--- config.mk ---
export PLATFORM = asap7
export DESIGN_NAME = mips_run_ctrl
export DESIGN_NICKNAME = d
export VERILOG_FILES = /design/src/rtl/mips_run_ctrl_pkg.sv /design/src/rtl/mips_run_ctrl_sat_counter.sv /design/src/rtl/mips_run_ctrl.sv
export SDC_FILE = /design/constraint.sdc
export NUM_CORES = 1
export LEC_CHECK = 0
export ABC_CLOCK_PERIOD_IN_PS = 595
export BUFFER_PORTS_ARGS = -buffer_cell BUFx4_ASAP7_75t_R
export CORE_MARGIN = 0.75
export CORE_UTILIZATION = 30
export CORNER = BC
export CTS_BUF_LIST = BUFx4_ASAP7_75t_R BUFx8_ASAP7_75t_R BUFx16f_ASAP7_75t_R
export DETAILED_ROUTE_END_ITERATION = 6
export PLACE_DENSITY = 0.54
export SYNTH_ARGS = -nofsm -noshare
export SYNTH_HDL_FRONTEND = slang
export SYNTH_SLANG_ARGS = --single-unit
--- constraint.sdc ---
# times in ps, capacitances in fF
create_clock -name clk -period 595 [get_ports clk]
set_input_delay 59.5 -clock clk [delete_from_list [all_inputs] [get_ports clk]]
set_output_delay 59.5 -clock clk [all_outputs]
set_load 0.5 [all_outputs]
--- src/rtl/mips_run_ctrl_pkg.sv ---
// Shared types, default parameter values and helpers for the MIPS run controller.
package mips_run_ctrl_pkg;

    typedef enum logic [2:0] {
        IDLE,
        RESET,
        RUN,
        DONE,
        TIMEOUT
    } run_state_t;

    localparam int DEF_RST_CYCLES     = 2;
    localparam int DEF_TIMEOUT_CYCLES = 700;
    localparam int DEF_CNT_W          = 32;

    function automatic int unsigned popcount32(input logic [31:0] v);
        int unsigned n;
        n = 0;
        for (int i = 0; i < 32; i++) begin
            if (v[i]) n++;
        end
        return n;
    endfunction

endpackage

--- src/rtl/mips_run_ctrl_sat_counter.sv ---
// Saturating accumulator: adds a small increment each enabled cycle and sticks at all-ones.
module run_sat_counter #(
    parameter int W  = 32,
    parameter int IW = 1
) (
    input  logic          clk,
    input  logic          rst,
    input  logic          clr,
    input  logic          en,
    input  logic [IW-1:0] inc,
    output logic [W-1:0]  count
);

    logic [W-1:0] cnt_q, cnt_d;
    logic [W:0]   sum;

    always_comb begin
        sum   = {1'b0, cnt_q} + (W+1)'(inc);
        cnt_d = cnt_q;
        if (clr) begin
            cnt_d = '0;
        end else if (en) begin
            cnt_d = sum[W] ? '1 : sum[W-1:0];
        end
    end

    always_ff @(posedge clk) begin
        if (rst) cnt_q <= '0;
        else     cnt_q <= cnt_d;
    end

    assign count = cnt_q;

endmodule

--- src/rtl/mips_run_ctrl.sv ---
// Run controller for multicycle MIPS cores: reset sequencing, run-cycle count, done gathering, watchdog.
// Memory read/write statistics are built only when RUN_CTRL_MEMSTAT_EN is defined.
//
//   state   | meaning
//   IDLE    | cores held in reset, waiting for start
//   RESET   | cores held in reset for RST_CYCLES, stats cleared
//   RUN     | cores released, cycles counted, done flags gathered
//   DONE    | every core reported done, results frozen
//   TIMEOUT | watchdog expired, results frozen
module mips_run_ctrl
    import mips_run_ctrl_pkg::*;
#(
    parameter int NUM_CORES      = 1,
    parameter int RST_CYCLES     = DEF_RST_CYCLES,
    parameter int TIMEOUT_CYCLES = DEF_TIMEOUT_CYCLES,
    parameter int CNT_W          = DEF_CNT_W
) (
    input  logic                 clk,
    input  logic                 rst,
    input  logic                 start,
    input  logic [NUM_CORES-1:0] done_in,
    input  logic [NUM_CORES-1:0] mem_read_in,
    input  logic [NUM_CORES-1:0] mem_write_in,
    output logic                 core_rst,
    output logic                 running,
    output logic                 finished,
    output logic                 timed_out,
    output logic [NUM_CORES-1:0] done_mask,
    output logic [CNT_W-1:0]     cycle_count,
    output logic [CNT_W-1:0]     rd_count,
    output logic [CNT_W-1:0]     wr_count
);

    localparam int RW = (RST_CYCLES > 1) ? $clog2(RST_CYCLES) : 1;
    localparam logic [CNT_W-1:0] TO_LAST = CNT_W'(TIMEOUT_CYCLES - 1);

    run_state_t           state_q;
    logic [RW-1:0]        rst_cnt_q;
    logic                 core_rst_q, running_q, finished_q, timed_out_q;
    logic [NUM_CORES-1:0] done_mask_q;
    logic [CNT_W-1:0]     cycle_count_q;
    logic                 launch;

    assign launch = start && (state_q inside {IDLE, DONE, TIMEOUT});

    always_ff @(posedge clk) begin
        if (rst) begin
            state_q       <= IDLE;
            rst_cnt_q     <= '0;
            core_rst_q    <= 1'b1;
            running_q     <= 1'b0;
            finished_q    <= 1'b0;
            timed_out_q   <= 1'b0;
            done_mask_q   <= '0;
            cycle_count_q <= '0;
        end else begin
            case (state_q)
                IDLE, DONE, TIMEOUT: begin
                    if (launch) begin
                        state_q       <= RESET;
                        rst_cnt_q     <= RW'(RST_CYCLES - 1);
                        finished_q    <= 1'b0;
                        timed_out_q   <= 1'b0;
                        done_mask_q   <= '0;
                        cycle_count_q <= '0;
                    end
                end
                RESET: begin
                    // Down-counter terminal count marks the last reset cycle.
                    if (rst_cnt_q == '0) begin
                        state_q    <= RUN;
                        core_rst_q <= 1'b0;
                        running_q  <= 1'b1;
                    end else begin
                        rst_cnt_q <= rst_cnt_q - RW'(1);
                    end
                end
                RUN: begin
                    done_mask_q   <= done_mask_q | done_in;
                    cycle_count_q <= cycle_count_q + CNT_W'(1);
                    if (&(done_mask_q | done_in)) begin
                        state_q    <= DONE;
                        core_rst_q <= 1'b1;
                        running_q  <= 1'b0;
                        finished_q <= 1'b1;
                    end else if (cycle_count_q == TO_LAST) begin
                        state_q     <= TIMEOUT;
                        core_rst_q  <= 1'b1;
                        running_q   <= 1'b0;
                        timed_out_q <= 1'b1;
                    end
                end
                default: state_q <= IDLE;
            endcase
        end
    end

    assign core_rst    = core_rst_q;
    assign running     = running_q;
    assign finished    = finished_q;
    assign timed_out   = timed_out_q;
    assign done_mask   = done_mask_q;
    assign cycle_count = cycle_count_q;

`ifdef RUN_CTRL_MEMSTAT_EN
    localparam int IW = $clog2(NUM_CORES + 1);

    logic          stat_en;
    logic [IW-1:0] rd_inc, wr_inc;

    assign stat_en = (state_q == RUN);
    assign rd_inc  = IW'(popcount32(32'(mem_read_in)));
    assign wr_inc  = IW'(popcount32(32'(mem_write_in)));

    run_sat_counter #(.W(CNT_W), .IW(IW)) u_rd_cnt (
        .clk   (clk),
        .rst   (rst),
        .clr   (launch),
        .en    (stat_en),
        .inc   (rd_inc),
        .count (rd_count)
    );

    run_sat_counter #(.W(CNT_W), .IW(IW)) u_wr_cnt (
        .clk   (clk),
        .rst   (rst),
        .clr   (launch),
        .en    (stat_en),
        .inc   (wr_inc),
        .count (wr_count)
    );
`else
    logic unused_strobes;
    assign unused_strobes = ^{mem_read_in, mem_write_in};
    assign rd_count       = '0;
    assign wr_count       = '0;
`endif

endmodule

==> results of run 1 <==
==> report_power, final <==
part           total [µW]  internal, µW  switching (µW)
sequential            127           116            10.9
clock                68.3          32.6            35.7
combinational        89.7          38.8            50.8
==> registers in the layout, summed over array words and instances, names as in the netlist <==
| register | cells |
|---|---|
| done_mask | 1 |
| cycle_count | 32 |
| finished | 1 |
| rst_cnt_q | 1 |
| core_rst | 1 |
| state_q | 3 |
| running | 1 |
| timed_out | 1 |
==> placed cells by master (no fill, tap or decap), types with 2 or more instances in the layout <==
cell type,n
AND2x2,13
AND3x1,26
AND4x1,8
AND5x1,4
AO21x1,9
AO21x2,2
AO31x2,2
AOI21x1,2
BUFx4,46
DFFHQNx1,41
INVx1,43
NAND2x1,12
NOR2x1,12
NOR3x1,2
OA211x2,8
OA21x2,10
OAI21x1,13
OR2x2,13
OR3x1,30
OR3x4,2
OR4x1,18
OR5x1,7
TIELOx1,64
XNOR2x2,3
==> cell families after synthesis <==
group | share of synthesized area [%]
simple gates | 34.6
xor+xnor | 1.19
compound gates | 14.9
other cells | 0.108
flops | 29.6
buf+inv | 19.5
==> synth_stat cells, types with 9 or more instances <==
library cell,count,area (µm²)
AND2x2,13,1.14
AND3x1,26,2.27
AO21x1,9,0.787
BUFx2,81,5.90
DFFHQNx1,41,12.0
INVx1,43,1.88
NAND2x1,12,1.05
NOR2x1,12,1.05
OA21x2,10,1.02
OAI21x1,13,1.52
OR2x2,13,1.14
OR3x1,30,2.62
OR4x1,18,1.84
==> routing by layer <==
layer / vias up / global-route usage (%) / part of all wire, %
M7: - / 0 / 0
M6: 0 / 0 / 0
M5: 0 / 2.66 / 7.0
M4: 61 / 1.91 / 7.3
M3: 171 / 10.8 / 43
M2: 1552 / 13.9 / 43
M1: 1188 / - / -
==> stage by stage <==
| step | std cells | setup WS, ps | utilization (%) | instance area [µm²] |
|---|---|---|---|---|
| 3_5_place_dp | 474 | 329 | 33.3 | 43.6 |
| 5_1_grt | 482 | 322 | 33.9 | 44.5 |
| 3_3_place_gp | 474 | 330 | 33.3 | 43.6 |
| 6_report | 482 | 330 | 33.9 | 44.5 |
| 4_1_cts | 482 | 333 | 33.9 | 44.5 |
| 2_1_floorplan | 432 | 374 | - | 43.1 |
==> worst min-delay path by stage <==
| stage | from | to | slack [ps] | depth (start not counted) |
|---|---|---|---|---|
| finish | rst | state_q[0] | 31 | 2 |
| global route | rst | state_q[0] | 30 | 2 |
| CTS | rst | state_q[0] | 30 | 2 |
| detailed placement | finished | finished | 37 | 1 |
| global placement | finished | finished | 36 | 1 |
| floorplan | finished | finished | 35 | 1 |
==> area by class of cell <==
| type | instances | area [µm²] |
|---|---|---|
| clock buffers | 7 | 0.787 |
| clock inverters | 1 | 0.0729 |
| fillers | 683 | 86.6 |
| inverters | 43 | 1.88 |
| multi-input cells | 202 | 20.5 |
| flip-flops and latches | 41 | 12.0 |
| well taps | 84 | 2.45 |
| tie cells | 64 | 2.80 |
| repair buffers | 40 | 4.08 |
==> reports/metrics.cfg, run 1 <==
[critical_path]
path_depth = 5
arrival_ps = 306
crit_family = compound AO/OA/AOI/OAI gates
r2r-end = cycle_count[25]
start_kind = register
path_buf_inv = 1
required_ps = 636
crit_end = cycle_count[25]
cpPeakStageDelay_ps = 58
r2r_start = state_q[1]
setup.worst_path.start = state_q[1]
cp_max_fo = 34
worst_path_max_delay_cell = OA21x2
cp_cell_sequence = INVx1 > AOI22x1 > OA21x2 > OA211x2 > AO21x1
critPathCaptureType = register
ff2ff_path_depth = 5
r2r_slack_ps = 330
worstSetupPathType = register to register

[route]
dr.first_iter.drc_count = 85
wl_per_cell_um = 1.71
wl_m2_um = 354
drt_first_pass_iters = 2
via_count = 2972
route.detailed.drc = 0
drt_wl_total_um = 825
m4WireLength_um = 60
drtAntennaViolNets = 0
viasPerCell = 6.17
dr_wl_m3_um = 352

[yosys]
ys_ff_latch = 41
synthArstFlopShare_pct = 0
yosys_most_used_dff = DFFHQNx1
yosysSeqAreaShare_pct = 29.6
avgSynthCellArea_um2 = 0.109
synthesis.area_um2 = 40.3
yosys_warnings = 1
yosys.cell_types.count = 31
netlist_instances = 369

[clock_tree]
cts_max_level = 2
cts_buffers = 5
cts_tree = built
clk_latency_ps = 43
clkTransAtPathRegs_ps = 18
cts_resized = 0
ctsHoldBuffers = 0
clock_path_buffers = 2
cts_setup_buffers = 0
cts_root_buf = BUFx4
cts_sinks = 41

[min_path]
min_path_type = input pin to register

[timing]
rsz0062_at_grt = no
fmax_mhz = 3780
drv_slew = 0
period_minus_slack_ps = 265
whs_ps = 30.6
skew_ps = 2.74
fin_tns_setup_ps = 0
worstMarginPinSlew_ps = 95.2
slew-limit-headroom_pct = 70.2
finalSetupViolCount = 0
hold_viol = 0
finalCritPeriodShare_pct = 44.5

[place]
port_buffers = 40
gp_congestion = 0.529
dp_hpwl_um = 637

[floorplan]
fp.dieH_um = 13.1
coreArea_um2 = 131
dieArea_um2 = 171
io-pin-count = 107
row_count = 42
initial_core_util_pct = 30.8
die_w_um = 13.1

[final_layout]
drive_gt1_share_pct = 25.9
num_antenna_cells = 0
fin_nets = 403
area_delta_synth_final_pct = 10.3

[power_and_ir_drop]
p_per_area_mw_per_mm2 = 6400
p_leak_uw = 0.0265
power_uw = 285
vdd_drop_max_mv = 1.84

[outcome]
outcome = finished clean

[global_route]
grt_start_max_net_pins = 35
grt_pass1_wl_mm = 1.30
track_usage_pct = 5.96
grt_pass1_vias = 2829
grt_overflow = 0

[flow_run]
maxCapViolations = 0

Note: power is estimated with default switching activity, not from simulation.
==> run 2: changes to the inputs <==
ABC_AREA = 1   (was not set)
ABC_CLOCK_PERIOD_IN_PS = 270   (was 595)
PLACE_DENSITY = 0.53   (was 0.54)
clock period = 270 ps   (was 595 ps; I/O delays follow)
==> reports/metrics.cfg, run 2 <==
[outcome]
outcome = finished clean

[yosys]
synthTopCellsByArea = DFFHQNx1 (25%), NOR2x1 (14%), NAND2x1 (13%)
yosysMostFrequentCell = NOR2x1
avgSynthCellArea_um2 = 0.107  ; -2.3%
synthArstFlopShare_pct = 0  ; unchanged
synthesis.area_um2 = 48.6  ; +20%
yosysTopAreaCell = DFFHQNx1
yosys.cell_types.count = 32  ; +3.2%
synth_common_cells = NOR2x1 (76), NAND2x1 (74), BUFx2 (71)
ys_ff_latch = 41  ; unchanged
yosys_most_used_dff = DFFHQNx1
yosysSeqAreaShare_pct = 24.6  ; -5.0 points
yosys_warnings = 1  ; unchanged
netlist_instances = 455  ; +23%
synth_top_area_share_pct = 24.6  ; -5.0 points

[power_and_ir_drop]
power_uw = 477  ; +67%
vdd_drop_max_mv = 2.00  ; +8.7%
p_per_area_mw_per_mm2 = 8910  ; +39%
p_leak_uw = 0.0299  ; +13%

[timing]
fin_tns_setup_ps = 0  ; unchanged
rsz0062_at_grt = no
finalCritPeriodShare_pct = 83.2  ; +39 points
slew-limit-headroom_pct = 74.4  ; +4.1 points
period_minus_slack_ps = 225  ; -40.2 ps
skew_ps = 3.01  ; +0.269 ps
setup_ws_ps = 45.4  ; -285 ps
hold_viol = 0  ; unchanged
finalSetupViolCount = 0  ; unchanged
fmax_mhz = 4450  ; +18%
drv_slew = 0  ; unchanged
worstMarginPinSlew_ps = 82.0  ; -13.3 ps

[route]
viasPerCell = 5.47  ; -11%
route.detailed.drc = 0  ; unchanged
drtAntennaViolNets = 0  ; unchanged
drt_wl_total_um = 952  ; +15%
drt_first_pass_iters = 4  ; +2
dr.first_iter.drc_count = 25  ; -71%
wl_per_cell_um = 1.63  ; -4.9%
via_count = 3202  ; +7.7%

[final_layout]
area_delta_synth_final_pct = 10.1
fin_nets = 499  ; +24%
final_util_pct = 33.9  ; about the same
num_antenna_cells = 0  ; unchanged
final_cell_mix = NOR2x1 (76), NAND2x1 (74), TIELOx1 (64), INVx1 (56), BUFx4 (46)
largest_reg_flops = 32  ; unchanged
drive_gt1_share_pct = 20.3  ; -5.6 points
final_common_cell = NOR2x1

[critical_path]
cp_cell_sequence = INVx4 > NAND2x2 > OA21x2 > NOR2x1 > NOR2x1 > BUFx3 > OAI21x1 > NOR2x2
worst_path_max_delay_cell = DFFHQNx1
required_ps = 305  ; -330 ps
critPathCaptureType = register
crit_family = simple AND/OR/NAND/NOR gates
path_buf_inv = 2  ; +1
cpPeakStageDelay_ps = 52  ; -6 ps
worstSetupPathType = register to register
critPathMostFrequentCell = NOR2x1
cp_max_fo = 13  ; -62%
arrival_ps = 260  ; -46 ps
start_kind = register

[clock_tree]
cts_resized = 0  ; unchanged
clkTransAtPathRegs_ps = 18  ; about the same
cts_tree = built
ctsHoldBuffers = 1  ; +1
cts_max_level = 2  ; unchanged
cts_buffers = 5  ; unchanged
clock_path_buffers = 2  ; unchanged
cts_sinks = 41  ; unchanged
cts_root_buf = BUFx4
cts_setup_buffers = 0  ; unchanged
clk_latency_ps = 43  ; about the same

[place]
gp_congestion = 0.540  ; +2.0%
port_buffers = 40  ; unchanged
place_worst_setup_slack_ps = 44.2  ; -284 ps
dp_hpwl_um = 797  ; +25%

[floorplan]
row_count = 46  ; +9.5%
fp.dieH_um = 14.2  ; +8.6%
coreArea_um2 = 158  ; +20%
die_w_um = 14.2  ; +8.6%
initial_core_util_pct = 30.8  ; +0.049 points
dieArea_um2 = 202  ; +18%
io-pin-count = 107  ; unchanged

[global_route]
grt_pass1_vias = 3168  ; +12%
track_usage_pct = 5.88  ; -0.082 points
grt_start_max_net_pins = 14  ; -60%
grt_pass1_wl_mm = 1.48  ; +14%
grt_overflow = 0  ; unchanged

[flow_run]
maxCapViolations = 0  ; unchanged

[min_path]
min_path_type = input pin to register

-- run 2: cell types whose count changed after synthesis, moves of 11 or more --
cell / delta
OR4x1: -17
NOR2x2: +12
NAND2x1: +62
INVx1: +13
AOI21x1: +15
OR2x2: -12
OR3x1: -29
AND3x1: -11
NOR2x1: +64
-- run 2: area by class of cell --
type / instances / area, µm²
Tie cell: 64 / 2.80
Fill cell: 833 / 104
Clock buffer: 7 / 0.787
Sequential cell: 41 / 12.0
Timing Repair Buffer: 44 / 4.42
Multi-Input combinational cell: 278 / 28.1
Inverter: 59 / 2.70
Tap cell: 92 / 2.68
-- run 2: cell families after synthesis --
logic type	Yosys count	synth area share (%)
other	1	0.0900
DFF	41	24.6
and+or+nand+nor	218	43.9
buffers and inverters	135	17.4
AOI/OAI and AO/OA	60	14.0
-- run 2: worst min-delay path, stage by stage --
cell     delay (ps)
BUFx2            10
BUFx4            22
AOI21x1           7
-- run 2: worst paths after layout --
path                                  from         endpoint  slack [ps]  cells after the start
worst max-delay path            state_q[1]  cycle_count[24]          45                      8
worst min-delay path                   rst          running          12                      3
worst max register to register  state_q[1]  cycle_count[24]          45                      8
worst min register to register   timed_out        timed_out          38                      1
-- run 2: metal layers --
layer | part of all wire [%] | global-route usage [%] | vias up | wire (µm)
M1 | - | - | 1339 | -
M2 | 42 | 13.0 | 1658 | 400
M3 | 46 | 11.6 | 146 | 438
M4 | 5.6 | 1.45 | 59 | 53
M5 | 6.3 | 2.59 | 0 | 60
M6 | 0 | 0 | 0 | 0
M7 | 0 | 0 | - | 0
-- run 2: per-stage QoR --
step | hold WS [ps] | std cells | area (µm²)
after floorplan | 35.2 | 518 | 51.3
after global placement | 37.9 | 577 | 52.6
after detailed placement | 38.4 | 577 | 52.6
after CTS | 11.4 | 585 | 53.5
after global routing | 10.7 | 585 | 53.5
final | 11.8 | 585 | 53.5
-- run 2: power by group --
part	internal (µW)	switching [µW]	total (µW)
logic	28.9	60.0	88.9
clock network	69.9	75.8	146
registers	237	4.57	242
==> run 3: changes to the inputs <==
ABC_CLOCK_PERIOD_IN_PS = 220   (was 270)
clock period = 220 ps   (was 270 ps; I/O delays follow)
==> reports/metrics.cfg, run 3 (synthesis gave the netlist of run 2 again) <==
[power_and_ir_drop]
clkPwrFrac_pct = 30.7  ; about the same
vdd_drop_max_mv = 3.58  ; +79%
p_per_area_mw_per_mm2 = 10900  ; +23%
p_comb_share_pct = 19.0  ; +0.3 points
swShare_pct = 29.6  ; +0.15 points
p_int_uw = 415  ; +24%
power.net_switching_uw = 175  ; +24%
p_seq_share_pct = 50.3  ; -0.5 points
p_leak_uw = 0.0306  ; +2.4%

[final_layout]
final_common_cell = NOR2x1
area_delta_synth_final_pct = 11.2
finalInstanceArea_um2 = 54.0  ; +0.98%
largest_reg_flops = 32  ; unchanged
fin_nets = 504  ; +1.0%
drive_gt1_share_pct = 21.2  ; +0.96 points
num_antenna_cells = 0  ; unchanged
final_util_pct = 34.3  ; +0.33 points
final_cell_mix = NOR2x1 (76), NAND2x1 (74), TIELOx1 (64), INVx1 (56), BUFx4 (48)

[global_route]
grt_start_max_net_pins = 19  ; +5
grt_overflow = 0  ; unchanged
track_usage_pct = 5.93  ; +0.045 points
grt_pass1_vias = 3174  ; +0.19%
grt_pass1_wl_mm = 1.49  ; +0.34%

[place]
gp_congestion = 0.541  ; +0.31%
dp_hpwl_um = 791  ; -0.78%
dpl-instance-area_um2 = 53.1  ; +0.94%
port_buffers = 40  ; unchanged

[clock_tree]
clock_path_buffers = 2  ; unchanged
cts_root_buf = BUFx4
cts_max_level = 2  ; unchanged
cts_sinks = 41  ; unchanged
cts_setup_buffers = 0  ; unchanged
clk_latency_ps = 43  ; about the same
cts_buffers = 5  ; unchanged
clkTransAtPathRegs_ps = 18  ; about the same
cts_tree = built

[route]
via_count = 3274  ; +2.2%
drtAntennaViolNets = 0  ; unchanged
viasPerCell = 5.54  ; +1.2%
wl_per_cell_um = 1.61  ; -1.3%
drt_wl_total_um = 949  ; -0.32%
dr.first_iter.drc_count = 28  ; +12%
route.detailed.drc = 0  ; unchanged
drt_first_pass_iters = 3  ; -1

[critical_path]
start_kind = register
critPathCaptureType = register
ff2ff_path_depth = 8  ; unchanged
setup.worst_path.start = state_q[1]
arrival_ps = 237  ; -23 ps
r2r-end = cycle_count[10]
cp_max_fo = 10  ; -3
crit_end = cycle_count[10]
r2r_slack_ps = 19  ; -26 ps
required_ps = 256  ; -49 ps
worstSetupPathType = register to register
r2r_start = state_q[1]

[timing]
skew_ps = 3.25  ; +0.238 ps
fmax_mhz = 4980  ; +12%
finalCritPeriodShare_pct = 91.2  ; +8.0 points
whs_ps = 7.05  ; -4.80 ps
period_minus_slack_ps = 201  ; -23.9 ps
slew-limit-headroom_pct = 83.7  ; +9.3 points
finalSetupViolCount = 0  ; unchanged
drv_slew = 0  ; unchanged
hold_viol = 0  ; unchanged
fin_tns_setup_ps = 0  ; unchanged
worstMarginPinSlew_ps = 52.1  ; -29.9 ps
rsz0062_at_grt = no

[flow_run]
maxCapViolations = 0  ; unchanged

[floorplan]
fp.dieH_um = 14.2  ; unchanged
die_w_um = 14.2  ; unchanged
io-pin-count = 107  ; unchanged
dieArea_um2 = 202  ; unchanged
initial_core_util_pct = 30.8  ; unchanged
row_count = 46  ; unchanged
coreArea_um2 = 158  ; unchanged

[outcome]
outcome = finished clean

[min_path]
min_path_type = input pin to register

## run 3: what timing repair did
item	in CTS	in global routing
hold endpoints to repair	6	0
gates resized for setup	0	0
setup endpoints to repair	0	0
hold buffers	1	0
## run 3: layout make-up
cell class                      count  area [µm²]
Tap cell                           92        2.68
Clock buffer                        8       0.816
Fill cell                         871         104
Inverter                           59        2.70
Timing Repair Buffer               49        4.91
Multi-Input combinational cell    278        28.1
Tie cell                           64        2.80
Sequential cell                    41        12.0
## run 3: worst min-delay path by stage
stage	startpoint	depth (start not counted)	endpoint
final	rst	3	running
after global routing	rst	3	running
after CTS	rst	3	running
after detailed placement	timed_out	1	timed_out
after global placement	timed_out	1	timed_out
after floorplan	timed_out	1	timed_out
## run 3: power by group through the flow
stage,logic (µW),clock network [µW],registers (µW)
after global placement,111,0,308
after global routing,119,193,297
final,112,181,297
after CTS,112,185,297
after floorplan,118,0,307
after detailed placement,111,0,308
## run 3: layer usage
metal | up-vias | part of all wire, % | wire length (µm) | GRT usage, %
M1 | 1349 | - | - | -
M6 | 0 | 0 | 0 | 0
M7 | - | 0 | 0 | 0
M3 | 164 | 45 | 426 | 11.5
M2 | 1703 | 43 | 407 | 13.3
M5 | 0 | 6.1 | 58 | 2.59
M4 | 58 | 5.9 | 56 | 1.57
## run 3: worst max-delay path: stages (launching register included)
cell	delay [ps]
DFFHQNx1	51
INVx4	11
NAND2x2	14
OA21x2	23
NOR2x1	14
NOR2x1	12
BUFx3	23
AND2x2	21
OA21x2	15
## run 3: through the flow
stage          power [µW]  cells  worst slack, ps
2_1_floorplan         425    518             30.2
3_3_place_gp          418    582             20.2
3_5_place_dp          419    582             18.9
4_1_cts               594    591             22.5
5_1_grt               609    591             13.9
6_report              590    591             19.3
